## src/rtl/i_delay_serdes.sv

```systemverilog
// Input delay line with saturating tap control feeding a bitslip-capable
// serial-to-parallel converter. The delay path free-runs; the deserializer
// only advances while EN and PLL_LOCK are both high.
module i_delay_serdes #(
    parameter int unsigned WIDTH = 4,
    parameter int unsigned DELAY = 0
) (
    input  logic             CLK_IN,
    input  logic             RST,
    input  logic             I,
    input  logic             DLY_LOAD,
    input  logic             DLY_ADJ,
    input  logic             DLY_INCDEC,
    input  logic             EN,
    input  logic             BITSLIP_ADJ,
    input  logic             PLL_LOCK,
    output logic [5:0]       DLY_TAP_VALUE,
    output logic             O,
    output logic [WIDTH-1:0] Q,
    output logic             DATA_VALID
);

    localparam int unsigned TAP_W   = 6;
    localparam int unsigned DL_LEN  = 63;
    localparam int unsigned TAP_MAX = 63;
    localparam int unsigned CNT_W   = $clog2(WIDTH);

    // Reject illegal configurations while elaborating
    if (WIDTH < 3 || WIDTH > 10) begin : g_bad_width
        $fatal(1, "%m: illegal WIDTH=%0d (legal 3-10)", WIDTH);
    end
    if (DELAY > 63) begin : g_bad_delay
        $fatal(1, "%m: illegal DELAY=%0d (legal 0-63)", DELAY);
    end

    logic [DL_LEN-1:0] dl;
    logic [DL_LEN:0]   dl_ext;
    logic [TAP_W-1:0]  tap;
    logic              adj_q;
    logic              adj_rise;

    logic [WIDTH-2:0]  sr;
    logic [CNT_W-1:0]  cnt;
    logic              bs_q;
    logic              active;
    logic              slip;
    logic              last_bit;
    logic [WIDTH-1:0]  word;

    // Tap 0 selects the live input, tap k selects stage k-1
    assign dl_ext        = {dl, I};
    assign O             = dl_ext[tap];
    assign DLY_TAP_VALUE = tap;

    assign adj_rise = DLY_ADJ & ~adj_q;
    assign active   = EN & PLL_LOCK;
    assign slip     = active & BITSLIP_ADJ & ~bs_q;
    assign last_bit = (cnt == CNT_W'(WIDTH - 1));
    assign word     = {sr, O};

    // Free-running delay line
    always_ff @(posedge CLK_IN or posedge RST) begin
        if (RST) begin
            dl <= '0;
        end else begin
            dl <= {dl[DL_LEN-2:0], I};
        end
    end

    // Tap register: load has priority, adjust saturates at both ends
    always_ff @(posedge CLK_IN or posedge RST) begin
        if (RST) begin
            tap   <= TAP_W'(DELAY);
            adj_q <= 1'b0;
        end else begin
            adj_q <= DLY_ADJ;
            if (DLY_LOAD) begin
                tap <= TAP_W'(DELAY);
            end else if (adj_rise) begin
                if (DLY_INCDEC) begin
                    if (tap != TAP_W'(TAP_MAX)) begin
                        tap <= tap + 1'b1;
                    end
                end else if (tap != '0) begin
                    tap <= tap - 1'b1;
                end
            end
        end
    end

    // Deserializer: a slip freezes the bit count for one clock so the
    // word boundary moves one bit later; going inactive drops the partial word
    always_ff @(posedge CLK_IN or posedge RST) begin
        if (RST) begin
            sr         <= '0;
            cnt        <= '0;
            Q          <= '0;
            DATA_VALID <= 1'b0;
            bs_q       <= 1'b0;
        end else begin
            bs_q       <= BITSLIP_ADJ;
            DATA_VALID <= 1'b0;
            if (active) begin
                sr <= word[WIDTH-2:0];
                if (!slip) begin
                    if (last_bit) begin
                        Q          <= word;
                        cnt        <= '0;
                        DATA_VALID <= 1'b1;
                    end else begin
                        cnt <= cnt + 1'b1;
                    end
                end
            end else begin
                cnt <= '0;
            end
        end
    end

endmodule

```

## config.mk

```make
export PLATFORM = asap7
export DESIGN_NAME = i_delay_serdes
export DESIGN_NICKNAME = d
export VERILOG_FILES = /design/src/rtl/i_delay_serdes.sv
export SDC_FILE = /design/constraint.sdc
export NUM_CORES = 1
export LEC_CHECK = 0
export BUFFER_PORTS_ARGS = -buffer_cell BUFx4_ASAP7_75t_R
export CAP_MARGIN = 15
export CORE_ASPECT_RATIO = 1.5
export CORE_MARGIN = 1
export CORE_UTILIZATION = 35
export CORNER = BC
export DETAILED_ROUTE_END_ITERATION = 10
export PLACE_DENSITY = 0.54
export SYNTH_ARGS = -nofsm -noshare
export SYNTH_HDL_FRONTEND = slang
export SYNTH_SLANG_ARGS = --single-unit
```

## constraint.sdc

```tcl
# times in ps, capacitances in fF
create_clock -name CLK_IN -period 761 [get_ports CLK_IN]
set_clock_uncertainty 5 [all_clocks]
set_input_delay 152.2 -clock CLK_IN [delete_from_list [all_inputs] [get_ports CLK_IN]]
set_output_delay 152.2 -clock CLK_IN [all_outputs]
set_load 1 [all_outputs]
```

==> summary.txt, run 1 <==
Status
  – Run status: completed

STA
  – Period minus WS final: 531 ps
  – Final worst path period share: 69.7%
  – Max Fclk: ~1.9 GHz
  – Unrepaired setup endpoints after global routing: false
  – Worst rel slew slack: 32.0%
  – Max-slew violation count: 0
  – Hold Vio Cnt, Final: 0
  – Worst Hold Margin: 26.1 ps
  – Fin Setup TNS: 0 ps
  – Worst-Margin Slew: 218 ps
  – Final count of negative-setup-slack endpoints: 0

Setup path
  – Startpoint class of the critical path: flop
  – Critical R2R Capture: DLY_TAP_VALUE[2]$_DFFE_PP0P_
  – Reg-to-reg startpoint: DLY_TAP_VALUE[1]$_DFFE_PP0P_
  – Crit-path max FO: 36
  – Worst path max stage delay: 129 ps
  – WP data arrival: roughly 370 ps
  – Worst path slowest cell: DFFASRHQNx1
  – R2R depth: 6
  – CP cell instances: INVx2 -> OA211x2 -> OAI21x1 -> AND4x1 -> AOI221x1 -> OR2x2 -> BUFx4
  – CP Data Required Time: 604 ps
  – Reg-to-reg setup timing slack: 423 ps
  – Worst setup EP type: output port
  – Crit path kind: flop to output port

Synth
  – Post-synthesis register bit count: 81
  – Register area share after synthesis: between 50% and 60%
  – Syn Std Cell Area: between 50 and 60 sq um
  – Cell type with the largest total area after synthesis: DFFASRHQNx1
  – Yosys top cell area share: 58.3%
  – Top_reg_cell synth: DFFASRHQNx1
  – Distinct cells, synth: 36
  – Top cells by count, synth: DFFASRHQNx1 (81), INVx1 (77), NAND2x1 (25)
  – Yosys Warn Count: 1
  – Async SR Flop Fraction: between 90% and 100%
  – Most common cell in the synthesized netlist: DFFASRHQNx1
  – Syn Inst Count: 326
  – Top cells by area, synth: DFFASRHQNx1 (58%), INVx1 (6.4%), NAND2x1 (4.2%)
  – Syn_area_per_cell: 0.161 sq um

Clock network
  – Reg clk slew, reported paths: 18 ps
  – Number of buffers created by CTS: 9
  – Hold bufs inserted after CTS: 0
  – Worst skew pair latency: ~48 ps
  – Clock Sinks: 81
  – Clock root buffer: BUFx4
  – H-tree Lvls: 3
  – TritonCTS clock tree: done
  – Clock Tree Buf Depth: 2
  – Setup Fix Bufs, Post-CTS: 0
  – CTS resizes: 0

Placed design
  – GP Congestion: 0.549
  – IO Port Bufs: 20
  – Final HPWL DP: about 680 microns
  – Placed cell count: 524

Die
  – Core area: 148 sq um
  – Die Wd: between 10 and 15 microns
  – Row count: 55
  – Initial core utilization: around 36%
  – Die Y: roughly 17 microns
  – Die footprint: between 200 and 250 sq um
  – # IOs: 21

GRT
  – Vias in the first global route: 2907
  – First-pass GRT wire length: 1.50 mm
  – GR Overflow Total: 0
  – Largest net degree at the start of global routing: 45
  – GRT Total Usage: 5.91%

Detailed routing
  – Iter 0 DRT Violations: 120
  – DR vias: 2980
  – Routed vias/inst: 5.52
  – Pre-antenna DRT Iters: 4
  – DRC viols: 0
  – Mean routed wirelength per cell: 1.72 microns
  – Total routed wirelength: approximately 930 microns
  – Remaining antenna violation count after routing: 0

Final layout
  – Layout fillers: a little under 800
  – Fraction of layout cells with a size suffix above 1: 24.2%
  – Reg area: just over 30 sq um
  – Final Instance Count excl. Fillers: 540
  – Multi-input logic area: 17.0 sq um
  – Ant diodes: 0
  – Number of nets in the layout: 435
  – Area delta synth->final: 17.3%

Power
  – Leak: 25.4 nW
  – Worst vdd ir: 0.00136 V
  – Cell Pwr Density: 4750 mW/mm^2
  – Pwr Total: 0.293 mW

Min path
  – Min-delay src: dl[4]$_DFF_PP0_
  – Worst Hold Path Cells: 1
  – Worst hold endpoint: dl[5]$_DFF_PP0_
  – Worst Hold Class: flop to flop

Flow run
  – Max Cap Viol: 0
worst max path at each step:
stage	startpoint	endpoint	slack, ps	cells after the start
finish	DLY_TAP_VALUE[1]$_DFFE_PP0P_	O	230	7
global route	DLY_TAP_VALUE[1]$_DFFE_PP0P_	O	211	7
CTS	DLY_TAP_VALUE[1]$_DFFE_PP0P_	O	228	7
detailed placement	DLY_TAP_VALUE[1]$_DFFE_PP0P_	O	283	7
global placement	DLY_TAP_VALUE[1]$_DFFE_PP0P_	O	287	7
floorplan	I	O	348	6
area by class of cell:
| type | instances | share of cell area, % |
|---|---|---|
| well taps | 110 | 5.19 |
| flip-flops and latches | 81 | 49.7 |
| repair buffers | 22 | 3.59 |
| inverters | 79 | 5.69 |
| multi-input cells | 151 | 27.5 |
| clock buffers | 12 | 2.01 |
| clock inverters | 4 | 0.543 |
| tie cells | 81 | 5.74 |
placed cells by master, fill, tap and decap left out, drive strengths merged, types with 5 or more instances in the layout:
cell and count:
OAI21 5, TIEHI 81, AO21 17, NAND2 25, AND3 5, AND2 25
OA211 14, OA21 8, XNOR2 6, AOI211 5, NOR2 8, DFFASRHQN 81
AO211 5, INV 83, BUF 34
sequential cells by signal, indices dropped and copies added, names as in the netlist:
register,count
adj_q,1
cnt,2
dl,63
Q,4
sr,3
DATA_VALID,1
bs_q,1
DLY_TAP_VALUE,6
where the power goes:
group          switching (mW)  internal (mW)
combinational          0.0300         0.0294
clock                  0.0560         0.0405
sequential             0.0103          0.127
total                  0.0962          0.197
stage by stage:
stage | instance area, sq um | worst slack [ps] | utilization (%)
floorplan | 56.1 | 348 | -
global placement | 60.2 | 287 | 40.8
detailed placement | 60.2 | 283 | 40.8
CTS | 61.7 | 228 | 41.8
global route | 61.7 | 211 | 41.8
finish | 61.7 | 230 | 41.8
worst max-delay path, delay by kind of cell, from the launching register on:
kind            cells  cell delay, ps
compound gates      3              79
simple gates        2              44
flops               1             129
buf+inv             2              66
per-layer routing:
layer | wire (microns) | GRT usage [%] | vias to the layer above
M2 | 341 | 11.5 | 1757
M7 | 0 | 0 | -
M1 | - | - | 1126
M5 | 18 | 1.87 | 0
M4 | 37 | 1.82 | 20
M6 | 0 | 0 | 0
M3 | 530 | 13.5 | 77
cells by family after synthesis:
logic type      Yosys count  share of synthesized area [%]
buf+inv                  93                           9.33
flops                    81                           58.3
simple gates             79                           14.2
compound gates           65                           15.7
xor+xnor                  6                           1.91
fa+ha+maj                 1                          0.388
other cells               1                         0.0831
No activity file was read; power rests on OpenSTA's default activity.
==> run 2, diff against run 1 <==
clock period = 500 ps   (was 761 ps; I/O delays follow)
==> summary.txt, run 2 (synthesis gave the netlist of run 1 again) <==
STA
  – Period minus WS final: 429 ps
  – Final worst path period share: a little under nine tenths
  – Final count of negative-setup-slack endpoints: 0 (unchanged)
  – Setup ws final: 71.4 ps (-159 ps)
  – Fin Setup TNS: 0 ps (unchanged)
  – Unrepaired setup endpoints after global routing: false
  – Hold Vio Cnt, Final: 0 (unchanged)
  – Worst rel slew slack: 34.7% (+2.8 points)
  – Worst-Margin Slew: 209 ps (-8.86 ps)
  – Max Fclk: 2.33 GHz
  – Max-slew violation count: 0 (unchanged)

Clock network
  – Worst skew pair latency: 48 ps (about the same)
  – TritonCTS clock tree: done
  – Setup Fix Bufs, Post-CTS: 0 (unchanged)
  – Hold bufs inserted after CTS: 0 (unchanged)
  – CTS resizes: 0 (unchanged)
  – H-tree Lvls: 3 (unchanged)
  – Clock Tree Buf Depth: 2 (unchanged)
  – Clock Sinks: 81 (unchanged)
  – Reg clk slew, reported paths: 18 ps (about the same)
  – Clock root buffer: BUFx4
  – Number of buffers created by CTS: 9 (unchanged)

Setup path
  – Startpoint class of the critical path: flop
  – Reg-to-reg setup timing slack: 214 ps (-209 ps)
  – Buffers and inverters on the worst path: 2 (unchanged)
  – Crit path kind: flop to output port
  – WP data arrival: 324 ps (-50 ps)
  – Worst path slowest cell: DFFASRHQNx1
  – Worst path max stage delay: 96 ps (-33 ps)
  – Crit path max-delay family: flip-flops
  – Most common cell on crit path: OA211x2
  – Crit-path max FO: 20 (-44%)
  – CP cell instances: INVx3 -> OA211x2 -> OAI21x1 -> OA211x2 -> AOI211x1 -> OR2x2 -> BUFx4
  – Worst setup EP type: output port
  – CP Data Required Time: 395 ps (-209 ps)

Min path
  – Worst Hold Class: flop to flop

Die
  – Initial core utilization: 35.7% (unchanged)
  – # IOs: 21 (unchanged)
  – Die Y: 17.0 microns (unchanged)
  – Die Wd: 12.0 microns (unchanged)
  – Row count: 55 (unchanged)
  – Die footprint: 204 sq um (unchanged)
  – Core area: 148 sq um (unchanged)

Detailed routing
  – DR vias: 3011 (+1.0%)
  – Mean routed wirelength per cell: 1.71 microns (-0.34%)
  – Pre-antenna DRT Iters: 4 (unchanged)
  – Total routed wirelength: 930 microns (+0.22%)
  – Routed vias/inst: 5.55 (+0.48%)
  – Iter 0 DRT Violations: 35 (-71%)
  – DRC viols: 0 (unchanged)
  – Remaining antenna violation count after routing: 0 (unchanged)

GRT
  – GR Overflow Total: 0 (unchanged)
  – GRT Total Usage: 5.85% (-0.054 points)
  – Largest net degree at the start of global routing: 60 (+33%)
  – First-pass GRT wire length: 1.51 mm (+0.27%)
  – Vias in the first global route: 2913 (+0.21%)

Final layout
  – Post-route cell area: 62.3 sq um (+0.97%)
  – Largest register FFs: 63 (unchanged)
  – Most frequent cells in the layout: DFFASRHQNx1 (81), TIEHIx1 (81), INVx1 (76)
  – Reg area: 30.7 sq um (unchanged)
  – Final Util: 42.3% (+0.41 points)
  – Ant diodes: 0 (unchanged)
  – Layout fillers: 764 (-1.4%)
  – Multi-input logic area: 17.0 sq um (unchanged)
  – Fraction of layout cells with a size suffix above 1: 24.7% (+0.53 points)
  – Number of nets in the layout: 438 (+0.69%)
  – Top reg by flops: dl
  – Area delta synth->final: 18.4%

Flow run
  – Max Cap Viol: 0 (unchanged)

Placed design
  – Pre-CTS setup slack: 125 ps (-158 ps)
  – IO Port Bufs: 20 (unchanged)
  – Post-DP Area: 60.5 sq um (+0.53%)
  – Final HPWL DP: 691 microns (+2.2%)
  – GP Congestion: 0.550 (+0.20%)

Power
  – Pwr Total: 0.467 mW (+59%)
  – Cell Pwr Density: 7490 mW/mm^2 (+58%)
  – Leak: 26.2 nW (+3.1%)
  – Worst vdd ir: 0.00208 V (+52%)

Status
  – Run status: completed
[run 2: cell count changes in the layout (fill, tap and decap cells not counted)]
cell | previous run | this run
BUFx2 | 2 | 3
INVx4 | 3 | 0
BUFx6f | 0 | 1
BUFx12 | 0 | 2
BUFx3 | 2 | 4
[run 2: power by group]
part / switching, mW / total [mW] / internal [mW]
logic: 0.0464 / 0.0919 / 0.0455
clock network: 0.0787 / 0.166 / 0.0873
registers: 0.0151 / 0.209 / 0.194
total: 0.140 / 0.467 / 0.327
[run 2: path summary, 6_finish.rpt]
check / from / endpoint / depth (start not counted)
worst max-delay path: DLY_TAP_VALUE[0]$_DFFE_PP0P_ / O / 7
worst min-delay path: dl[34]$_DFF_PP0_ / dl[35]$_DFF_PP0_ / 1
worst max register to register: DLY_TAP_VALUE[1]$_DFFE_PP0P_ / DLY_TAP_VALUE[2]$_DFFE_PP0P_ / 7
worst min register to register: dl[34]$_DFF_PP0_ / dl[35]$_DFF_PP0_ / 1
max in group asynchronous: RST / Q[0]$_DFFE_PP0P_ / 3
min in group asynchronous: RST / dl[32]$_DFF_PP0_ / 2
[run 2: layout make-up]
class                           instances  area share (%)
Tie cell                               81            5.68
Multi-Input combinational cell        151            27.2
Timing Repair Buffer                   25            4.07
Inverter                               79            5.64
Sequential cell                        81            49.3
Clock inverter                          1           0.117
Tap cell                              110            5.14
Clock buffer                           15            2.85
[run 2: per-layer routing]
layer	wire [microns]	global-route usage, %
M3	518	13.1
M5	22	2.05
M6	0	0
M4	44	1.71
M7	0	0
M2	344	11.6
[run 2: per-stage QoR]
| step | hold WS [ps] | std cells |
|---|---|---|
| floorplan | 27.1 | 406 |
| global placement | 27.7 | 527 |
| detailed placement | 28.0 | 527 |
| CTS | 26.8 | 543 |
| global route | 28.8 | 543 |
| finish | 26.7 | 543 |
==> run 3, diff against run 2 <==
CELL_PAD_IN_SITES_DETAIL_PLACEMENT = 0   (was not set)
CELL_PAD_IN_SITES_GLOBAL_PLACEMENT = 1   (was not set)
PLACE_DENSITY = 0.61   (was 0.54)
==> summary.txt, run 3 (synthesis gave the netlist of run 1 again) <==
Die
  – Die footprint: 204 sq um (unchanged)
  – Die Y: 17.0 microns (unchanged)
  – Row count: 55 (unchanged)
  – Initial core utilization: 35.7% (unchanged)
  – # IOs: 21 (unchanged)
  – Core area: 148 sq um (unchanged)
  – Die Wd: 12.0 microns (unchanged)

Clock network
  – Hold bufs inserted after CTS: 0 (unchanged)
  – Clock Tree Buf Depth: 2 (unchanged)
  – TritonCTS clock tree: done
  – Setup Fix Bufs, Post-CTS: 0 (unchanged)
  – Clock root buffer: BUFx4
  – Worst skew pair latency: 49 ps (about the same)
  – Reg clk slew, reported paths: 21 ps (+2 ps)
  – CTS resizes: 0 (unchanged)
  – Number of buffers created by CTS: 9 (unchanged)
  – H-tree Lvls: 3 (unchanged)
  – Clock Sinks: 81 (unchanged)

Detailed routing
  – Remaining antenna violation count after routing: 0 (unchanged)
  – Iter 0 DRT Violations: 50 (+43%)
  – DRC viols: 0 (unchanged)
  – Mean routed wirelength per cell: 1.77 microns (+3.2%)
  – Routed vias/inst: 5.62 (+1.3%)
  – Total routed wirelength: 954 microns (+2.6%)
  – Pre-antenna DRT Iters: 3 (-1)
  – DR vias: 3034 (+0.76%)

STA
  – Unrepaired setup endpoints after global routing: false
  – Max Fclk: 2.39 GHz (+2.3%)
  – Worst-Margin Slew: 230 ps (+21.0 ps)
  – Fin Setup TNS: 0 ps (unchanged)
  – Period minus WS final: 419 ps (-9.54 ps)
  – Worst rel slew slack: 28.2% (-6.6 points)
  – Setup ws final: 80.9 ps (+9.54 ps)
  – Final count of negative-setup-slack endpoints: 0 (unchanged)
  – Final worst path period share: 83.8% (-1.9 points)
  – Max-slew violation count: 0 (unchanged)
  – Hold Vio Cnt, Final: 0 (unchanged)

Placed design
  – Post-DP Area: 60.3 sq um (-0.29%)
  – Pre-CTS setup slack: 138 ps (+12.7 ps)
  – Final HPWL DP: 678 microns (-1.9%)
  – GP Congestion: 0.539 (-1.9%)
  – IO Port Bufs: 20 (unchanged)
  – Placed cell count: 525 (-0.38%)

Power
  – Worst vdd ir: 0.00192 V (-7.7%)
  – Cell Pwr Density: 7590 mW/mm^2 (+1.4%)
  – Leak: 26.0 nW (-0.67%)

Final layout
  – Reg area: 30.7 sq um (unchanged)
  – Multi-input logic area: 17.0 sq um (unchanged)
  – Post-route cell area: 62.2 sq um (-0.23%)
  – Ant diodes: 0 (unchanged)
  – Area delta synth->final: 18.1%
  – Number of nets in the layout: 436 (-0.46%)
  – Top reg by flops: dl
  – Largest register FFs: 63 (unchanged)
  – Layout fillers: 771 (+0.92%)
  – Final Instance Count excl. Fillers: 540 (-0.55%)
  – Most frequent cells in the layout: DFFASRHQNx1 (81), TIEHIx1 (81), INVx1 (76)
  – Fraction of layout cells with a size suffix above 1: 24.2% (-0.53 points)

GRT
  – GRT Total Usage: 5.93% (+0.083 points)
  – GR Overflow Total: 0 (unchanged)
  – Largest net degree at the start of global routing: 60 (unchanged)
  – Vias in the first global route: 2951 (+1.3%)
  – First-pass GRT wire length: 1.51 mm (+0.53%)

Setup path
  – Crit-path max FO: 14 (-30%)
  – Worst setup EP type: output port
  – CP Data Required Time: 395 ps (about the same)
  – WP data arrival: 314 ps (-10 ps)
  – Crit path kind: flop to output port
  – Reg-to-reg setup timing slack: 231 ps (+17 ps)
  – Startpoint class of the critical path: flop
  – Reg-to-reg startpoint: DLY_TAP_VALUE[2]$_DFFE_PP0P_
  – R2R depth: 6 (-1)
  – Critical R2R Capture: sr[0]$_DFFE_PP0P_

Status
  – Run status: completed

Min path
  – Min-delay src: dl[52]$_DFF_PP0_
  – Worst Hold Path Cells: 1 (unchanged)
  – Worst Hold Class: flop to flop
  – Worst hold endpoint: dl[53]$_DFF_PP0_

Flow run
  – Max Cap Viol: 0 (unchanged)
[run 3: per-layer routing]
metal | routed length, microns | vias to the layer above | track usage (%) | share of wire (%)
M6 | 0 | 0 | 0 | 0
M3 | 538 | 88 | 13.6 | 56
M5 | 22 | 0 | 1.83 | 2.3
M1 | - | 1128 | - | -
M2 | 354 | 1804 | 11.5 | 37
M4 | 38 | 14 | 1.75 | 4.0
M7 | 0 | - | 0 | 0
[run 3: worst max-delay path: stages (launching register included)]
cell and delay [ps]:
DFFASRHQNx1 80, INVx1 45, AO211x2 30, AO32x1 18, OA211x2 21, AOI211x1 23, OR2x2 24, BUFx4 18
[run 3: per-stage QoR]
stage               util, %  total power, mW  hold slack [ps]
floorplan                 -            0.290             27.1
global placement       40.9            0.305             27.7
detailed placement     40.9            0.305             28.1
CTS                    42.2            0.476             27.2
global route           42.2            0.487             29.1
finish                 42.2            0.472             26.2
[run 3: area by class of cell]
class / count / area share [%]
clock buffers: 14 / 2.91
clock inverters: 1 / 0.117
inverters: 79 / 5.65
multi-input cells: 151 / 27.3
flip-flops and latches: 81 / 49.4
well taps: 110 / 5.16
tie cells: 81 / 5.70
repair buffers: 23 / 3.80
[run 3: worst max-delay path by stage]
stage | from | endpoint | slack, ps | cells after the start
2_1_floorplan | DLY_TAP_VALUE[0]$_DFFE_PP0P_ | O | 191 | 8
3_3_place_gp | DLY_TAP_VALUE[2]$_DFFE_PP0P_ | O | 139 | 7
3_5_place_dp | DLY_TAP_VALUE[2]$_DFFE_PP0P_ | O | 138 | 7
4_1_cts | DLY_TAP_VALUE[2]$_DFFE_PP0P_ | O | 82 | 7
5_1_grt | DLY_TAP_VALUE[2]$_DFFE_PP0P_ | O | 69 | 7
6_report | DLY_TAP_VALUE[2]$_DFFE_PP0P_ | O | 81 | 7
[run 3: where the power goes]
part | switching, mW | total (mW) | internal [mW] | leakage [nW]
clock | 0.0815 | 0.173 | 0.0912 | 1.54
combinational | 0.0501 | 0.0945 | 0.0444 | 15.2
sequential | 0.0114 | 0.205 | 0.194 | 9.25
total | 0.143 | 0.472 | 0.329 | 26.0
